$ cat src/rtl/led_pkg.sv
// Shared constants for the LED driver BCD/binary conversion paths.
//   BCD_DIGITS : number of packed BCD digits handled by the converters
//   BIN_W      : binary count width (holds 0..999999)
//   BCD_W      : packed BCD word width
//   IDLE/CONV/ERR : state encoding of the BCD-to-binary sequencer
package led_pkg;

    localparam int BCD_DIGITS = 6;
    localparam int BIN_W      = 20;
    localparam int BCD_W      = 4 * BCD_DIGITS;

    localparam logic [1:0] IDLE = 2'd0;
    localparam logic [1:0] CONV = 2'd1;
    localparam logic [1:0] ERR  = 2'd2;

endpackage

$ cat src/rtl/bcd_nib_adj.sv
// Per-digit correction step of reverse double dabble.
// After a right shift, a digit that received the carry-in from the digit
// above reads 8 or more; removing 3 restores its decimal weight (16/2 = 8
// versus 10/2 = 5).
//   nib_in  : 4-bit digit after the shift
//   nib_out : corrected digit
module bcd_nib_adj (
    input  logic [3:0] nib_in,
    output logic [3:0] nib_out
);

    // Inputs >= 8 are at least 8, so the 4-bit subtraction never wraps.
    assign nib_out = (nib_in >= 4'd8) ? (nib_in - 4'd3) : nib_in;

endmodule

$ cat src/rtl/bcd2bin.sv
// Sequential packed-BCD to binary converter (reverse double dabble).
// A 20-iteration shift/correct loop turns a 6-digit BCD word into its binary
// count; words containing a nibble above 9 are rejected with err.
//   clk   : system clock, rising edge
//   rstn  : asynchronous active-low reset
//   start : conversion request, honoured only while idle
//   dcm   : packed BCD input, dcm[23:20] = most significant digit
//   busy  : conversion in progress
//   done  : one-cycle pulse, bny/err valid from this cycle
//   bny   : binary result, held until the next done
//   err   : input had a non-decimal nibble, held until the next done
//
// state | meaning
// ------+-----------------------------------------------------------
// IDLE  | waiting for start; validates and loads dcm
// CONV  | one shift/correct iteration per cycle, BW iterations total
// ERR   | invalid input seen; report err on the next edge
module bcd2bin
    import led_pkg::*;
#(
    parameter int DIGITS = BCD_DIGITS,
    parameter int BW     = BIN_W
) (
    input  logic                clk,
    input  logic                rstn,
    input  logic                start,
    input  logic [4*DIGITS-1:0] dcm,
    output logic                busy,
    output logic                done,
    output logic [BW-1:0]       bny,
    output logic                err
);

    localparam int         DW       = 4 * DIGITS;
    localparam int         SW       = DW + BW;
    localparam logic [4:0] CNT_LAST = 5'(BW - 1);

    logic [1:0]    state;
    logic [SW-1:0] sr;
    logic [4:0]    cnt;

    logic [SW-1:0] sr_shift;
    logic [DW-1:0] bcd_adj;
    logic [SW-1:0] sr_next;
    logic          dcm_ok;

    // sr = {bcd digits, binary}; bits shift out of the BCD field into the
    // binary field, then every digit is corrected.
    assign sr_shift = sr >> 1;

    for (genvar i = 0; i < DIGITS; i++) begin : g_adj
        bcd_nib_adj u_adj (
            .nib_in  (sr_shift[BW + 4*i +: 4]),
            .nib_out (bcd_adj[4*i +: 4])
        );
    end

    assign sr_next = {bcd_adj, sr_shift[BW-1:0]};

    always_comb begin
        dcm_ok = 1'b1;
        for (int i = 0; i < DIGITS; i++) begin
            if (dcm[4*i +: 4] > 4'd9) dcm_ok = 1'b0;
        end
    end

    always_ff @(posedge clk or negedge rstn) begin
        if (!rstn) begin
            state <= IDLE;
            sr    <= '0;
            cnt   <= '0;
            busy  <= 1'b0;
            done  <= 1'b0;
            bny   <= '0;
            err   <= 1'b0;
        end else begin
            done <= 1'b0;
            case (state)
                IDLE: begin
                    if (start) begin
                        busy <= 1'b1;
                        if (dcm_ok) begin
                            sr    <= {dcm, {BW{1'b0}}};
                            cnt   <= '0;
                            state <= CONV;
                        end else begin
                            state <= ERR;
                        end
                    end
                end
                CONV: begin
                    sr  <= sr_next;
                    cnt <= cnt + 5'd1;
                    if (cnt == CNT_LAST) begin
                        bny   <= sr_next[BW-1:0];
                        err   <= 1'b0;
                        done  <= 1'b1;
                        busy  <= 1'b0;
                        state <= IDLE;
                    end
                end
                ERR: begin
                    bny   <= '0;
                    err   <= 1'b1;
                    done  <= 1'b1;
                    busy  <= 1'b0;
                    state <= IDLE;
                end
                default: begin
                    busy  <= 1'b0;
                    state <= IDLE;
                end
            endcase
        end
    end

endmodule
$ cat config.mk
export PLATFORM = asap7
export DESIGN_NAME = bcd2bin
export DESIGN_NICKNAME = d
export VERILOG_FILES = /design/src/rtl/led_pkg.sv /design/src/rtl/bcd_nib_adj.sv /design/src/rtl/bcd2bin.sv
export SDC_FILE = /design/constraint.sdc
export NUM_CORES = 1
export LEC_CHECK = 0
export ABC_CLOCK_PERIOD_IN_PS = 495
export CORE_ASPECT_RATIO = 1.2
export CORE_MARGIN = 2.5
export CORE_UTILIZATION = 30
export CORNER = BC
export DETAILED_ROUTE_END_ITERATION = 10
export DONT_BUFFER_PORTS = 1
export PLACE_DENSITY_LB_ADDON = 0.2
export SYNTH_ARGS = -nofsm -noshare
export SYNTH_HDL_FRONTEND = slang
export SYNTH_SLANG_ARGS = --single-unit
$ cat constraint.sdc
# times in ps, capacitances in fF
create_clock -name clk -period 495 [get_ports clk]
set_clock_uncertainty 5 [all_clocks]
set_input_delay 24.75 -clock clk [delete_from_list [all_inputs] [get_ports clk]]
set_output_delay 24.75 -clock clk [all_outputs]
set_load 5 [all_outputs]
Word level (Yosys, flattened, before mapping)
Cells that the tools add are included.
Widths: inputs -> output; s select.
{"block": "classes", "n_reduce_logical": 6, "magnitude_cmp": 12, "add_sub_neg": 7, "bitwise": 0, "n_div": 0, "mul": 0, "muxes": 30, "n_shift": 0, "n_eq_ne": 6}
{"operator": "$mux 44", "count": 2}
{"operator": "$pmux 44 s2", "count": 1}
{"operator": "$pmux 20 s2", "count": 1}
{"operator": "$gt 4x4->1 const B", "count": 6}
{"operator": "$mux 4", "count": 6}
{"operator": "$ge 4x4->1 const B", "count": 5}
{"operator": "$mux 20", "count": 1}
{"operator": "$sub 4x2->4 const B", "count": 5}
{"operator": "$mux 5", "count": 2}
{"operator": "$pmux 5 s2", "count": 1}
{"operator": "$mux 1", "count": 9}
{"operator": "$mux 2", "count": 3}
{"operator": "$ne 2x2->1 const B", "count": 3}
{"operator": "$pmux 1 s2", "count": 3}
{"operator": "$add 5x1->5 const B", "count": 1}
{"operator": "$eq 5x5->1 const B", "count": 1}
{"operator": "$ge 3x4->1 const B", "count": 1}
{"operator": "$pmux 2 s2", "count": 1}
{"operator": "$reduce_and 2->1", "count": 2}
{"operator": "$reduce_bool 2->1", "count": 2}
{"operator": "$sub 3x2->4 const B", "count": 1}
{"operator": "$reduce_and 3->1", "count": 1}
{"operator": "$eq 2x1->1 const B", "count": 1}
{"operator": "$eq 2x2->1 const B", "count": 1}
{"operator": "$logic_not 2->1", "count": 1}
{"block": "totals", "latch_bits": 0, "romBits": 0, "ram_bits": 0, "out_inout_bits": 23, "inputBits": 27, "n_memories": 0, "ff_bits": 74}

Logic depth before layout (Yosys ltp)
{"block": "logic_depth", "word_depth": 10, "ltp_mapped": 6}

By module
Synthesis repeated with hierarchy kept, for this count alone.
{"block": "hier_totals", "hier_cells": 388, "hier_area_um2": 59.486}
{"module": "bcd2bin", "area_each_um2": 53.975, "instances": 1, "cells_each": 340}
{"module": "bcd_nib_adj", "area_each_um2": 0.919, "instances": 6, "cells_each": 8}

Worst setup path before layout
No wires, ideal clock.
{"block": "synth_timing", "path_type": "register to register", "startpoint": "register state[0]", "endpoint": "register sr[22]", "synth_period_minus_slack_ps": 177.3, "path_slack_ps": 317.7, "required_ps": 475.3, "t_arrival_ps": 157.6, "stages_incl_launch_ff": 6, "path_cell_list": "DFFASRHQNx1 -> INVx3 -> AND2x2 -> AOI21x1 -> BUFx3 -> OA31x2"}
{"block": "synth_between", "elab_chain_len": 3, "elab_cells_between_ends": 7, "cone_classes": "3 x eq/ne; 1 x mux; 3 x reduce/logical"}
{"element": "start: declaration", "line": "bcd2bin.sv:38", "rtl": "logic [1:0] state;"}
{"element": "start signal: assignment", "line": "bcd2bin.sv:69", "rtl": "state <= IDLE;"}
{"element": "start signal: assignment", "line": "bcd2bin.sv:85", "rtl": "state <= CONV;"}
{"element": "start signal: assignment", "line": "bcd2bin.sv:87", "rtl": "state <= ERR;"}
{"element": "$eq 2x1->1 or $logic_not 2->1 (tied branches)", "line": "bcd2bin.sv:78", "rtl": "case (state)"}
{"element": "$reduce_bool 2->1 (no source line) or $ne 2x2->1 (tied branches)"}
{"element": "$reduce_and 3->1 (no source line)"}
{"element": "end signal: assignment", "line": "bcd2bin.sv:83", "rtl": "sr <= {dcm, {BW{1'b0}}};"}
{"element": "end signal: assignment", "line": "bcd2bin.sv:92", "rtl": "sr <= sr_next;"}
{"element": "end: declaration", "line": "bcd2bin.sv:39", "rtl": "logic [SW-1:0] sr;"}
Parallel ways exist; a longest one is shown, timed or not.
A chain may end at the register's enable or synchronous reset.

Final worst setup path
{"block": "layout_timing", "startpoint": "register state[0]", "endpoint": "register sr[11]"}
The elaborated chain is that of the path after synthesis.

==> flow_metrics.env <==
export IMPL_synthesis_area_um2=57.3
export IMPL_synth_xor_area_share_pct=1.40
export IMPL_synth_area_leaders="DFFASRHQNx1 48%, OAI22x1 9.9%, OAI21x1 3.7%"
export IMPL_vias_per_cell=6.55
export IMPL_p_leak_nw=27.5
export IMPL_ctsResizeCount=0
export IMPL_holdWs_ps=3.31
export IMPL_htree_levels=3
export IMPL_cts_sinks=73
export IMPL_synth_cell_types=33
export IMPL_drt_pass1_iter_count=4
export IMPL_nFillCells=897
export IMPL_synth_top_cell_area_share_pct=48.3
export IMPL_setup_violations_final=0
export IMPL_crit_reg2reg_launch="state[0]"
export IMPL_slew_headroom_pct=12.3
export IMPL_insertion_delay_ps=49
export IMPL_startpoint_type="register"
export IMPL_holdPathStages=4
export IMPL_route_vias_total=3851
export IMPL_layout_drive_gt1_share_pct=26.6
export IMPL_io_pins=50
export IMPL_hold_path_startpoint="dcm[23]"
export IMPL_worstSetupStartpoint="state[0]"
export IMPL_worst_ir_drop_vdd_mv=2.08
export IMPL_synthArstFlopShare_pct=100
export IMPL_port_buffers=0
export IMPL_worstPathRequired_ps=523
export IMPL_avgSynthCellArea_um2=0.160
export IMPL_antennaDiodeCount=0
export IMPL_tightest_slew_ps=281
export IMPL_finalCriticalPeriod_ps=337
export IMPL_m3_length_um=564
export IMPL_fin_area_um2=67.1
export IMPL_path_cells="INVx3 > AND2x2 > AO21x1 > BUFx3 > OAI22x1"
export IMPL_max_cap_violations=0
export IMPL_critPathKind="register to register"
export IMPL_min_to="sr[43]"
export IMPL_area_growth_pct=17.1
export IMPL_yosys_warnings=1
export IMPL_cts_made_buffers=9
export IMPL_synthFlopType="DFFASRHQNx1"
export IMPL_cts_buffer_depth=2
export IMPL_setup_tns_ps=0
export IMPL_drt_total_wl_mm=1.24
export IMPL_status="finished, final reports clean"
export IMPL_finalMaxSlewViolations=0
export IMPL_worst_path_max_fanout=34
export IMPL_cp_top_family="compound AO/OA/AOI/OAI gates"
export IMPL_synth_compound_area_share_pct=28.5
export IMPL_synth_comb_area_leader="compound AO/OA/AOI/OAI gates"
export IMPL_dp_hpwl_um=809
export IMPL_hold_class="primary input to register"
export IMPL_max_freq_ghz=2.97
export IMPL_fin_crit_sh_pct=68.0
export IMPL_core_um2=186
export IMPL_critical_path_slowest_cell="AO21x1"
export IMPL_top_layer="M5"
export IMPL_reg2reg_to="sr[11]"
export IMPL_rsz0062_at_grt="no"
export IMPL_routedWlPerCell_um=2.11
export IMPL_root_buffer="BUFx4"
export IMPL_r2r_cells=5
export IMPL_grt_use_total_pct=4.25
export IMPL_cts_tree="built"
export IMPL_yosys_top_cells_count="73 x DFFASRHQNx1, 47 x INVx1, 39 x OAI22x1, 18 x AND3x1, 18 x OAI21x1"
export IMPL_drt_initial_drc_count=93
export IMPL_wl_m4_um=132
export IMPL_grt_pass1_wl_mm=1.91
export IMPL_place_gp_congestion=0.535
export IMPL_ys_seq_elements=73
export IMPL_dieArea_um2=355
export IMPL_arrival_ps=364
export IMPL_die_y_um=20.1
export IMPL_power_density_mw_per_mm2=12600
export IMPL_critPathMaxStageDelay_ps=96
export IMPL_final_nets=500
export IMPL_start_util_pct=30.8
export IMPL_cp_end_kind="register"
export IMPL_grt_start_max_net_pins=74
export IMPL_fp_dieW_um=17.6
export IMPL_path_clk_slew_ps=19
export IMPL_seq_area_frac_synth_pct=48.3
export IMPL_synth_top_area_cell="DFFASRHQNx1"
export IMPL_synthSimpleGateAreaFrac_pct=13.0
export IMPL_drc_errors=0
export IMPL_hold_viol_final=0
export IMPL_ant_nets=0
export IMPL_worstPathBufferInverterCount=2
export IMPL_placed_cell_area_um2=61.0
export IMPL_globalRoute_totalOverflow=0
export IMPL_synth_most_common_cell="DFFASRHQNx1"
export IMPL_num_rows=55
export IMPL_yosys_area_share_adder_pct=0
export IMPL_netlist_instances=359
export IMPL_grt_pass1_vias=3463
export IMPL_m2Wirelength_um=512
export IMPL_reg2reg_slack_ps=158
==> how the worst max path moves through the flow <==
stage              to  cells after the start
2_1_floorplan  sr[22]                      5
4_1_cts         sr[3]                      5
3_3_place_gp    sr[2]                      5
5_1_grt         sr[3]                      5
6_report       sr[11]                      5
3_5_place_dp    sr[3]                      5
==> area by class of cell <==
class | count | area [µm²] | area share [%]
Clock buffer | 11 | 1.27 | 1.89
Tie cell | 73 | 3.19 | 4.76
Sequential cell | 73 | 27.7 | 41.3
Multi-Input combinational cell | 207 | 24.6 | 36.7
Clock inverter | 5 | 0.467 | 0.696
Tap cell | 110 | 3.21 | 4.78
Timing Repair Buffer | 61 | 4.48 | 6.68
Inverter | 48 | 2.13 | 3.17
==> tightest hold or removal path: cells and delay by family <==
family / cells / cell delay (ps)
compound gates: 1 / 13
buf+inv: 2 / 23
simple gates: 1 / 10
==> where the power goes <==
group / switching, mW / internal, mW / total, mW / leakage, nW
registers: 0.114 / 0.291 / 0.405 / 8.06
clock network: 0.0887 / 0.0687 / 0.157 / 1.35
logic: 0.122 / 0.163 / 0.285 / 18.1
==> timing repair <==
item	CTS	global route
setup buffers	0	0
hold buffers	59	0
endpoints found under the hold margin	100	0
==> routing by layer <==
layer / track usage, % / vias up
M1: - / 1422
M2: 9.97 / 2211
M3: 7.56 / 188
M4: 2.27 / 30
M5: 1.11 / 0
M6: 0 / 0
M7: 0 / -
==> registers in the layout, summed over array words and instances, names as in the netlist <==
signal / count
bny: 20
busy: 1
cnt: 5
done: 1
err: 1
sr: 43
state: 2
==> logic make-up after synthesis <==
kind of cell           count (synthesis)
XOR/XNOR                               5
other                                  1
AND/OR/NAND/NOR                       78
flip-flops                            73
buffers and inverters                 78
AO/OA/AOI/OAI                        124
==> cell usage in the layout (no fill, tap or decap), types with 7 or more instances in the layout <==
cell	n
DFFASRHQNx1	73
TIEHIx1	73
BUFx2	59
INVx1	47
OAI22x1	39
OAI21x1	18
AND3x1	18
AND2x2	15
AOI21x1	13
OA21x2	13
OR3x1	12
AO21x1	11
NAND2x1	10
AOI22x1	10
BUFx4	9
AND4x1	8
NOR2x1	7
==> through the flow <==
stage          utilization, %  setup slack (ps)  cells  total power, mW
2_1_floorplan               -               318    431            0.647
3_3_place_gp             32.8               166    513            0.656
3_5_place_dp             32.8               163    513            0.658
4_1_cts                  36.0               163    588            0.851
5_1_grt                  36.0               149    588            0.879
6_report                 36.0               158    588            0.847
No activity file was read; power rests on OpenSTA's default activity.
